--- src/rtl/aileron_pkg.sv ---
// Shared types and default constants for the aileron solenoid driver.
package aileron_pkg;

   typedef enum logic [1:0] {
      ST_IDLE  = 2'd0,
      ST_LEFT  = 2'd1,
      ST_RIGHT = 2'd2,
      ST_DEAD  = 2'd3
   } state_e;

   typedef enum logic [1:0] {
      SIDE_NONE  = 2'd0,
      SIDE_LEFT  = 2'd1,
      SIDE_RIGHT = 2'd2
   } side_e;

   localparam int MIN_HOLD_DEF  = 4;
   localparam int DEAD_CYC_DEF  = 3;
   localparam int STAGE_DLY_DEF = 2;
   localparam int CNT_W_DEF     = 8;

   // Inputs are already filtered for legality, so at most one side is requested.
   function automatic side_e pick_side(input logic v1e, input logic v1d);
      side_e s;
      s = SIDE_NONE;
      if (v1e)      s = SIDE_LEFT;
      else if (v1d) s = SIDE_RIGHT;
      return s;
   endfunction

endpackage

--- src/rtl/aileron_hold_timer.sv ---
// Loadable down-counter that stops at zero; used for the hold and dead-time timers.
module aileron_hold_timer
   import aileron_pkg::*;
#(
   parameter int CNT_W = CNT_W_DEF
) (
   input  logic             clk,
   input  logic             rst,
   input  logic             load,
   input  logic             dec,
   input  logic [CNT_W-1:0] load_val,
   output logic             zero
);

   logic [CNT_W-1:0] cnt_q, cnt_d;

   always_comb begin
      cnt_d = cnt_q;
      if (load)                   cnt_d = load_val;
      else if (dec && cnt_q != '0) cnt_d = cnt_q - 1'b1;
   end

   always_ff @(posedge clk) begin
      if (rst) cnt_q <= '0;
      else     cnt_q <= cnt_d;
   end

   assign zero = (cnt_q == '0);

endmodule

--- src/rtl/aileron_valve_driver.sv ---
// Solenoid driver: minimum hold, side-to-side dead time, staged second valve, illegal-request flag.
//
//   state    | meaning
//   ---------+-----------------------------------------------------------
//   ST_IDLE  | all solenoids closed, waiting for a legal stage-1 request
//   ST_LEFT  | left stage-1 open (stage-2 per staging), right side closed
//   ST_RIGHT | right stage-1 open (stage-2 per staging), left side closed
//   ST_DEAD  | all closed, dead time running before either side may open
module aileron_valve_driver
   import aileron_pkg::*;
#(
   parameter int MIN_HOLD  = MIN_HOLD_DEF,
   parameter int DEAD_CYC  = DEAD_CYC_DEF,
   parameter int STAGE_DLY = STAGE_DLY_DEF,
   parameter int CNT_W     = CNT_W_DEF
) (
   input  logic clk,
   input  logic rst,
   input  logic req_v1e,
   input  logic req_v2e,
   input  logic req_v1d,
   input  logic req_v2d,
   output logic sol_v1e,
   output logic sol_v2e,
   output logic sol_v1d,
   output logic sol_v2d,
   output logic busy,
   output logic fault
);

   localparam logic [CNT_W-1:0] HOLD_LD   = CNT_W'(MIN_HOLD - 1);
   localparam logic [CNT_W-1:0] DEAD_LD   = CNT_W'(DEAD_CYC - 1);
   localparam logic [CNT_W-1:0] STAGE_LIM = CNT_W'(STAGE_DLY);

   state_e           state_q, state_d;
   logic [CNT_W-1:0] stage_cnt_q, stage_cnt_d, stage_nxt;
   logic             sol_v1e_q, sol_v1e_d, sol_v2e_q, sol_v2e_d;
   logic             sol_v1d_q, sol_v1d_d, sol_v2d_q, sol_v2d_d;
   logic             busy_q, busy_d, fault_q, fault_d;

   logic  illegal, e1, e2, d1, d2, v2_side, enter;
   logic  hold_load, hold_dec, hold_zero, dead_load, dead_dec, dead_zero;
   side_e side;

   aileron_hold_timer #(.CNT_W(CNT_W)) u_hold (
      .clk(clk), .rst(rst), .load(hold_load), .dec(hold_dec),
      .load_val(HOLD_LD), .zero(hold_zero)
   );

   aileron_hold_timer #(.CNT_W(CNT_W)) u_dead (
      .clk(clk), .rst(rst), .load(dead_load), .dec(dead_dec),
      .load_val(DEAD_LD), .zero(dead_zero)
   );

   always_comb begin
      state_d     = state_q;
      stage_cnt_d = '0;
      sol_v1e_d   = 1'b0;
      sol_v2e_d   = 1'b0;
      sol_v1d_d   = 1'b0;
      sol_v2d_d   = 1'b0;
      hold_load   = 1'b0;
      hold_dec    = 1'b0;
      dead_load   = 1'b0;
      dead_dec    = 1'b0;
      enter       = 1'b0;

      // An illegal combination masks every request for this edge.
      illegal = (req_v1e && req_v1d) || (req_v2e && !req_v1e) || (req_v2d && !req_v1d);
      fault_d = illegal;
      e1 = req_v1e && !illegal;
      e2 = req_v2e && !illegal;
      d1 = req_v1d && !illegal;
      d2 = req_v2d && !illegal;
      side = pick_side(e1, d1);

      v2_side   = (state_q == ST_LEFT) ? e2 : d2;
      stage_nxt = (stage_cnt_q >= STAGE_LIM) ? STAGE_LIM : stage_cnt_q + 1'b1;

      case (state_q)
         ST_IDLE: enter = 1'b1;
         ST_LEFT, ST_RIGHT: begin
            hold_dec = 1'b1;
            if (!((state_q == ST_LEFT) ? e1 : d1) && hold_zero) begin
               state_d   = ST_DEAD;
               dead_load = 1'b1;
            end else begin
               stage_cnt_d = v2_side ? stage_nxt : '0;
               if (state_q == ST_LEFT) begin
                  sol_v1e_d = 1'b1;
                  sol_v2e_d = v2_side && (stage_cnt_d == STAGE_LIM);
               end else begin
                  sol_v1d_d = 1'b1;
                  sol_v2d_d = v2_side && (stage_cnt_d == STAGE_LIM);
               end
            end
         end
         ST_DEAD: begin
            if (dead_zero) enter = 1'b1;
            else           dead_dec = 1'b1;
         end
         default: state_d = ST_IDLE;
      endcase

      if (enter) begin
         case (side)
            SIDE_LEFT: begin
               state_d   = ST_LEFT;
               sol_v1e_d = 1'b1;
               hold_load = 1'b1;
            end
            SIDE_RIGHT: begin
               state_d   = ST_RIGHT;
               sol_v1d_d = 1'b1;
               hold_load = 1'b1;
            end
            default: state_d = ST_IDLE;
         endcase
      end

      busy_d = (state_d != ST_IDLE);
   end

   always_ff @(posedge clk) begin
      if (rst) begin
         state_q     <= ST_IDLE;
         stage_cnt_q <= '0;
         sol_v1e_q   <= 1'b0;
         sol_v2e_q   <= 1'b0;
         sol_v1d_q   <= 1'b0;
         sol_v2d_q   <= 1'b0;
         busy_q      <= 1'b0;
         fault_q     <= 1'b0;
      end else begin
         state_q     <= state_d;
         stage_cnt_q <= stage_cnt_d;
         sol_v1e_q   <= sol_v1e_d;
         sol_v2e_q   <= sol_v2e_d;
         sol_v1d_q   <= sol_v1d_d;
         sol_v2d_q   <= sol_v2d_d;
         busy_q      <= busy_d;
         fault_q     <= fault_d;
      end
   end

   assign sol_v1e = sol_v1e_q;
   assign sol_v2e = sol_v2e_q;
   assign sol_v1d = sol_v1d_q;
   assign sol_v2d = sol_v2d_q;
   assign busy    = busy_q;
   assign fault   = fault_q;

endmodule

--- config.mk ---
export PLATFORM = asap7
export DESIGN_NAME = aileron_valve_driver
export DESIGN_NICKNAME = d
export VERILOG_FILES = /design/src/rtl/aileron_pkg.sv /design/src/rtl/aileron_hold_timer.sv /design/src/rtl/aileron_valve_driver.sv
export SDC_FILE = /design/constraint.sdc
export NUM_CORES = 1
export LEC_CHECK = 0
export BUFFER_PORTS_ARGS = -buffer_cell BUFx3_ASAP7_75t_R
export CAP_MARGIN = 15
export CORE_MARGIN = 3
export CORE_UTILIZATION = 35
export CORNER = BC
export CTS_BUF_LIST = BUFx16f_ASAP7_75t_R
export DETAILED_ROUTE_END_ITERATION = 7
export GPL_TIMING_DRIVEN = 1
export PLACE_DENSITY = 0.51
export REMOVE_ABC_BUFFERS = 1
export SYNTH_ARGS = -nofsm -noshare
export SYNTH_HDL_FRONTEND = slang
export SYNTH_SLANG_ARGS = --single-unit
--- constraint.sdc ---
# times in ps, capacitances in fF
create_clock -name clk -period 229 [get_ports clk]
set_input_delay 11.45 -clock clk [delete_from_list [all_inputs] [get_ports clk]]
set_output_delay 11.45 -clock clk [all_outputs]
set_load 2 [all_outputs]
==> flow_summary.toml, run 1 <==
[hold_path]
min_path_type = "in2reg"
worstHoldEndpoint = "sol_v1e"
worstHoldPathCells = 3
hp-start = "rst"

[yosys]
synth_compound_area_share_pct = 24.2
synthSimpleGateAreaFrac_pct = 26.3
post-synth-top-count-cell = "DFFHQNx1"
synth_area_leaders = "DFFHQNx1 37%, AOI21x1 6.7%, AND3x1 5.1%"
synth_top_flop_cell = "DFFHQNx1"
syn_avg_cell_area_sq_um = 0.131
yosys.area.top_type = "DFFHQNx1"
ys_warn_count = 1
syn_inst = 158
synth_comb_area_leader = "simple AND/OR/NAND/NOR gates"
synth_xor_area_share_pct = 4.78
ys_seq_elements = 26
synth_top_cell_area_share_pct = 36.5
ys_seq_area_share_pct = 36.5
netlist_top_cells_count = "26 x DFFHQNx1, 18 x INVx1, 12 x AND3x1, 12 x AOI21x1"
ys_types = 34
synthArstFlopShare_pct = 0
netlist_area_sq_um = 20.8
synth_fa_ha_area_share_pct = 0

[floorplan]
dieHeight_microns = 13.7
core.rowCount = 27
start_util_pct = 37.1
ios = 12
fp.dieW_microns = 13.7
core_sq_um = 55.9
die_area_sq_um = 188

[detailed_routing]
vias_per_cell = 6.03
wl_per_cell_microns = 1.56
antenna_left = 0
drc_errors = 0
wirelength_microns = 344
drt_iter0_drc = 21
vias = 1333
first_pass_iters = 4

[timing]
clock_skew_ps = 1.92
max_slew_margin_pct = 80.8
hold_viol = 0
worstMarginPinSlew_ps = 61.4
finalCritPeriodShare_pct = 76.8
setup_viol = 0
fin_crit_ps = 176
fmax_mhz = 5690
rsz0062_at_grt = "no"
slew_violations = 0
setup-tns-final_ps = 0

[power]
power_density_nw_per_um2 = 31000
peakVddDrop_uv = 7820
p_seq_share_pct = 32.5
p_comb_share_pct = 43.1
switching_power_mw = 0.253
p_int_mw = 0.481
leakage_nw = 14.6
power.share.clock_pct = 24.4
power.share.switching_pct = 34.5

[clocking]
cts.sinks = 26
clock_path_buffers = 2
htreeDepth = 1
cts_tree = "built"
clk_latency_ps = 29
path_clk_slew_ps = 10
cts-resized-gates = 0
numCtsBuffers = 3
clock-root-buffer = "BUFx16f"

[placement]
post-dp-hpwl_microns = 276
dpl_cell_area_sq_um = 22.6
numPlacedInstances = 217
port_buffers = 11
gp_congestion = 0.508

[job]
cap_violations = 0

[critical_path]
r2r-start = "u_hold.cnt_q[2]"
cp.required_ps = 250
r2r_slack_ps = 53
end_kind = "register"
r2r_end = "u_hold.cnt_q[5]"
worstRegToRegCells = 4
cp.arrival_ps = 197
cp_max_fo = 7
critPathKind = "reg2reg"
critPathLaunchType = "register"

[grt]
gr-total-overflow = 0
grt_max_degree = 14
grt.total_usage_pct = 2.28
grt_pass1_wl_microns = 572
grt_pass1_vias = 1270

[cells_and_area]
stdcell_count = 221
final-seq-area_sq_um = 7.58
nets = 175
fillers = 267
multiInputGateArea_sq_um = 11.5
design_area_sq_um = 23.6
final_core_util_pct = 42.3
syn2layout_area_growth_pct = 13.9
final_layout_size_suffix_gt1_share_pct = 29.9
diodes = 0

[outcome]
outcome = "complete, no violations"
## per-stage QoR
stage	total power [mW]	hold WS (ps)	worst slack [ps]
5_1_grt	0.761	7.08	48.4
4_1_cts	0.740	6.39	54.5
6_report	0.734	7.39	53.1
2_1_floorplan	0.514	6.18	39.8
3_3_place_gp	0.561	26.3	52.2
3_5_place_dp	0.560	26.6	49.8
## cells in the final DEF (no fill, tap or decap), drive strengths merged, types with 6 or more instances in the layout
cell / n
DFFHQN: 26
INV: 19
BUF: 17
AOI21: 12
AND3: 12
AND2: 10
OR3: 9
AND4: 8
AO21: 8
OA21: 7
NAND2: 6
## state kept, by name, indices dropped and copies added, names as in the netlist
name	flops
busy	1
fault	1
sol_v1d	1
sol_v1e	1
sol_v2d	1
sol_v2e	1
stage_cnt_q	2
state_q	2
u_dead.cnt_q	8
u_hold.cnt_q	8
## area by class of cell
class                      instances  share of cell area [%]
timing repair buffer              14                    5.12
clock buffer                       3                    4.07
inverter                          19                    3.58
multi-input combinational        105                    48.5
sequential                        26                    32.1
tap                               54                    6.66
## power by group through the flow
stage                     clock network, mW  logic, mW  registers [mW]
final                                 0.179      0.316           0.239
after global routing                  0.187      0.334           0.240
after CTS                             0.183      0.318           0.239
after detailed placement                  0      0.317           0.243
after global placement                    0      0.319           0.243
after floorplan                           0      0.257           0.257
## layer usage
metal | vias to the layer above | GRT usage [%] | wire length [microns]
M4 | 15 | 0.989 | 22
M1 | 564 | - | -
M2 | 704 | 4.86 | 144
M7 | - | 0 | 0
M3 | 50 | 4.20 | 157
M5 | 0 | 1.03 | 20
M6 | 0 | 0 | 0
## critical path, stage by stage, from the launching register on
cell,delay (ps)
DFFHQNx1,46
AND4x1,44
AND4x2,41
XNOR2x1,19
AND2x4,16
## how the worst max path moves through the flow
stage / startpoint / endpoint / slack [ps] / cells after the start
floorplan: state_q[1] / u_hold.cnt_q[5] / 40 / 4
global placement: u_hold.cnt_q[2] / u_hold.cnt_q[5] / 52 / 4
detailed placement: u_hold.cnt_q[2] / u_hold.cnt_q[6] / 50 / 4
CTS: u_hold.cnt_q[2] / u_hold.cnt_q[5] / 55 / 4
global route: u_hold.cnt_q[2] / u_hold.cnt_q[5] / 48 / 4
finish: u_hold.cnt_q[2] / u_hold.cnt_q[5] / 53 / 4
## timing repair
action	in CTS	in global routing
hold endpoints to repair	6	0
setup buffers	0	0
hold buffers	1	0
## cell families after synthesis
group,Yosys count
and+or+nand+nor,57
AOI/OAI and AO/OA,42
buffers and inverters,27
DFF,26
xor gates and xnor gates,6
Note: power is estimated with default switching activity, not from simulation.
==> inputs of run 2 (changes only) <==
==> constraint.sdc (replaced) <==
# times in ps, capacitances in fF
create_clock -name clk -period 170 [get_ports clk]
set_input_delay 8.5 -clock clk [delete_from_list [all_inputs] [get_ports clk]]
set_output_delay 8.5 -clock clk [all_outputs]
set_load 2 [all_outputs]
==> run 2 against run 1 <==
Effect of this change:
- sequential power is 29% higher
- setup slack worse by 49 ps
- largest cell class unchanged
- largest power group unchanged
- sequential share of layout area is 1.8 points lower
==> flow_summary.toml, run 2 (synthesis results as in run 1) <==
[clocking]
cts.sinks = 26
cts_tree = "built"
clk_latency_ps = 31
numCtsBuffers = 3
path_clk_slew_ps = 14
cts_setup_buffers = 0
htreeDepth = 1
clock-root-buffer = "BUFx16f"
clock_path_buffers = 2

[detailed_routing]
wirelength_microns = 372
first_pass_iters = 4
antenna_left = 0
vias = 1449
drc_errors = 0
drt_iter0_drc = 18
wl_per_cell_microns = 1.57
vias_per_cell = 6.11

[cells_and_area]
diodes = 0
largest_registers = "u_dead.cnt_q: 8 flops, u_hold.cnt_q: 8 flops"
final-seq-area_sq_um = 7.58
multiInputGateArea_sq_um = 11.5
layout_commonest_cell = "BUFx3"
fillers = 272
design_area_sq_um = 25.0
final_core_util_pct = 44.8
nets = 190
syn2layout_area_growth_pct = 20.6
final_layout_size_suffix_gt1_share_pct = 36.6
final_cell_mix = "28 x BUFx3, 26 x DFFHQNx1, 18 x INVx1"

[timing]
fin_ws_ps = 3.91
fin_crit_ps = 166
worstMarginPinSlew_ps = 50.7
fmax_mhz = 6020
max_slew_margin_pct = 84.2
finalCritPeriodShare_pct = 97.7
slew_violations = 0
clock_skew_ps = 3.22
hold_ws_ps = 3.09
rsz0062_at_grt = "no"
setup_viol = 0
hold_viol = 0

[hold_path]
worstHoldEndpoint = "state_q[1]"
hp-start = "rst"
min_path_type = "in2reg"
worstHoldPathCells = 3

[floorplan]
die_area_sq_um = 188
ios = 12
fp.dieW_microns = 13.7
core.rowCount = 27
start_util_pct = 37.1
dieHeight_microns = 13.7
core_sq_um = 55.9

[critical_path]
r2r-start = "state_q[1]"
worstRegToRegCells = 5
cp.arrival_ps = 186
cp.required_ps = 190
end_kind = "register"
r2r_slack_ps = 4
cp_max_fo = 11
critPathKind = "reg2reg"
critPathLaunchType = "register"
r2r_end = "u_dead.cnt_q[2]"

[power]
power_density_nw_per_um2 = 41900
leakage_nw = 16.7
peakVddDrop_uv = 10400

[placement]
gp_congestion = 0.511
post-dp-hpwl_microns = 298
dp_slack_ps = 3.14
dpl_cell_area_sq_um = 23.9
port_buffers = 11

[outcome]
outcome = "complete, no violations"

[grt]
grt_pass1_wl_microns = 623
grt_pass1_vias = 1377
gr-total-overflow = 0
grt.total_usage_pct = 2.45
grt_max_degree = 15

[job]
cap_violations = 0
[run 2: area by class of cell]
cell class,count,area share (%)
Timing Repair Buffer,29,10.1
Inverter,19,3.38
Sequential cell,26,30.3
Clock buffer,3,3.84
Clock inverter,1,0.233
Multi-Input combinational cell,105,45.9
Tap cell,54,6.29
[run 2: routing by layer]
metal  vias up  part of all wire [%]  global-route usage (%)  routed length (microns)
M6           0                     0                       0                        0
M4          15                   4.3                   0.968                       16
M1         595                     -                       -                        -
M7           -                     0                       0                        0
M3          53                    51                    4.70                      189
M5           0                   3.8                    1.05                       14
M2         786                    41                    5.18                      152
[run 2: worst max path at each step]
stage	start	end	slack, ps	cells after the start
3_5_place_dp	u_dead.cnt_q[3]	sol_v1d	3	5
5_1_grt	state_q[1]	u_dead.cnt_q[2]	1	5
3_3_place_gp	u_dead.cnt_q[3]	sol_v1d	3	5
6_report	state_q[1]	u_dead.cnt_q[2]	4	5
2_1_floorplan	state_q[1]	u_hold.cnt_q[5]	-19	4
4_1_cts	u_dead.cnt_q[3]	sol_v1d	2	5
[run 2: repair_timing]
item                       CTS  global route
setup endpoints to repair    0             1
hold endpoints to repair     6             0
resized for setup            0             1
hold buffers                 1             0
[run 2: metrics by stage]
stage | TNS (ps) | power [mW] | std cells
final | 0 | 1.05 | 237
after CTS | 0 | 1.05 | 237
after global routing | 0 | 1.08 | 237
after floorplan | -106 | 0.692 | 150
after global placement | 0 | 0.804 | 232
after detailed placement | 0 | 0.804 | 232
[run 2: power by group]
part           internal (mW)  leakage [nW]  total (mW)  switching [mW]
logic                  0.236          11.4       0.490           0.254
clock network          0.163          1.01       0.250          0.0867
registers              0.292          4.26       0.308          0.0167
total                  0.691          16.7        1.05           0.357
[run 2: critical path, stage by stage (launching register included)]
cell      delay, ps
DFFHQNx1         40
BUFx3            24
INVx1            15
OA211x2          25
OA31x2           30
AND3x1           20
==> inputs of run 3 (changes only) <==
--- a/config.mk
+++ b/config.mk
@@ -7,13 +7,15 @@
 export LEC_CHECK = 0
 export BUFFER_PORTS_ARGS = -buffer_cell BUFx3_ASAP7_75t_R
 export CAP_MARGIN = 15
+export CELL_PAD_IN_SITES_DETAIL_PLACEMENT = 0
+export CELL_PAD_IN_SITES_GLOBAL_PLACEMENT = 2
 export CORE_MARGIN = 3
 export CORE_UTILIZATION = 35
 export CORNER = BC
 export CTS_BUF_LIST = BUFx16f_ASAP7_75t_R
 export DETAILED_ROUTE_END_ITERATION = 7
 export GPL_TIMING_DRIVEN = 1
-export PLACE_DENSITY = 0.51
+export PLACE_DENSITY = 0.71
 export REMOVE_ABC_BUFFERS = 1
 export SYNTH_ARGS = -nofsm -noshare
 export SYNTH_HDL_FRONTEND = slang
==> run 3 against run 2 <==
Effect of this change:
- sequential power grew 1%
- sequential share of layout area shrank 0.64 points
- total power grew 3.2%
- cell count grew 2.1%
- global-route usage is essentially flat
- routed wire length grew 3.5%
- register-to-register slack gained 3 ps
- clock skew shrank 1.7 ps
- count of clock-buffer cells in the layout is the same
- fmax grew 1.6%
- critical path type unchanged
==> flow_summary.toml, run 3 (synthesis results as in run 1) <==
[outcome]
outcome = "complete, no violations"

[detailed_routing]
antenna_left = 0
dr_wl_m3_microns = 198
wl_m4_microns = 20
vias = 1431
drt_iter0_drc = 28
wl_per_cell_microns = 1.59
vias_per_cell = 5.91
first_pass_iters = 4
drc_errors = 0
wirelength_microns = 385
wl_m2_microns = 149

[grt]
grt_max_degree = 15
gr-total-overflow = 0
grt_pass1_wl_microns = 624
grt_pass1_vias = 1435
grt.total_usage_pct = 2.46

[critical_path]
cp.required_ps = 195
end_kind = "register"
cpPeakStageDelay_ps = 39
cp_max_fo = 11
critPathKind = "reg2reg"
critPathSlowestCell = "DFFHQNx1"
critPathLaunchType = "register"
crit_path_cell_trace = "BUFx3 -> OR2x2 -> AO21x2 -> OR4x1 -> AND3x1"
cp.arrival_ps = 188

[cells_and_area]
fillers = 303
diodes = 0
nets = 195
final_core_util_pct = 45.7
layout_commonest_cell = "BUFx3"
largest_registers = "u_dead.cnt_q: 8 flops, u_hold.cnt_q: 8 flops"
final_cell_mix = "31 x BUFx3, 26 x DFFHQNx1, 18 x INVx1"
syn2layout_area_growth_pct = 23.2
final_layout_size_suffix_gt1_share_pct = 37.8

[clocking]
clock_path_buffers = 2
cts_tree = "built"
clock-root-buffer = "BUFx16f"
cts.sinks = 26
numCtsBuffers = 3
path_clk_slew_ps = 9
htreeDepth = 1
cts-resized-gates = 0
clk_latency_ps = 29

[placement]
post-dp-hpwl_microns = 319
port_buffers = 11
gp_congestion = 0.525
dp_slack_ps = 5.37

[timing]
hold_ws_ps = 3.89
setup-tns-final_ps = 0
finalCritPeriodShare_pct = 96.1
hold_viol = 0
setup_viol = 0
rsz0062_at_grt = "no"
fmax_mhz = 6120
slew_violations = 0
fin_ws_ps = 6.56
fin_crit_ps = 163
clock_skew_ps = 1.52
max_slew_margin_pct = 84.5
worstMarginPinSlew_ps = 49.6

[job]
cap_violations = 0

[floorplan]
start_util_pct = 37.1
ios = 12
core.rowCount = 27
die_area_sq_um = 188
dieHeight_microns = 13.7
fp.dieW_microns = 13.7
core_sq_um = 55.9

[power]
power_density_nw_per_um2 = 42300
power_mw = 1.08
peakVddDrop_uv = 11200
leakage_nw = 17.4

[hold_path]
min_path_type = "in2reg"
## run 3: cell type report
cell class	instances	area, sq um	area share [%]
multi-input combinational	105	11.5	44.9
sequential	26	7.58	29.6
timing repair buffer	34	3.08	12.0
tap	54	1.57	6.16
clock buffer	3	0.962	3.76
inverter	19	0.846	3.31
clock inverter	1	0.0583	0.228
## run 3: report_power, final
| group | switching [mW] | internal [mW] | leakage, nW |
|---|---|---|---|
| Clock | 0.0851 | 0.163 | 1.01 |
| Sequential | 0.0191 | 0.293 | 4.26 |
| Combinational | 0.261 | 0.261 | 12.1 |
## run 3: final timing paths
kind	start	endpoint	slack, ps	cells past startpoint
worst max-delay path	state_q[1]	u_dead.cnt_q[7]	7	5
worst min register to register	stage_cnt_q[0]	stage_cnt_q[0]	38	1
worst max register to register	state_q[1]	u_dead.cnt_q[7]	7	5
worst min-delay path	rst	u_dead.cnt_q[1]	4	3
## run 3: what timing repair did
item,CTS,global route
endpoints found under the hold margin,6,0
hold buffers,1,0
setup buffers,0,0
## run 3: layer usage
metal / part of all wire [%] / GRT usage (%)
M2: 39 / 4.66
M3: 51 / 5.17
M4: 5.2 / 1.07
M5: 4.2 / 0.962
M6: 0 / 0
M7: 0 / 0
## run 3: critical path, delay by kind of cell (launching register included)
family / cells / cell delay [ps]
AO/OA/AOI/OAI: 1 / 27
buffers and inverters: 1 / 24
flip-flops: 1 / 39
AND/OR/NAND/NOR: 3 / 66
## run 3: per-stage QoR
stage	std cells	area, sq um
after floorplan	150	19.9
after global placement	237	24.5
after detailed placement	237	24.5
after CTS	242	25.6
after global routing	242	25.6
final	242	25.6
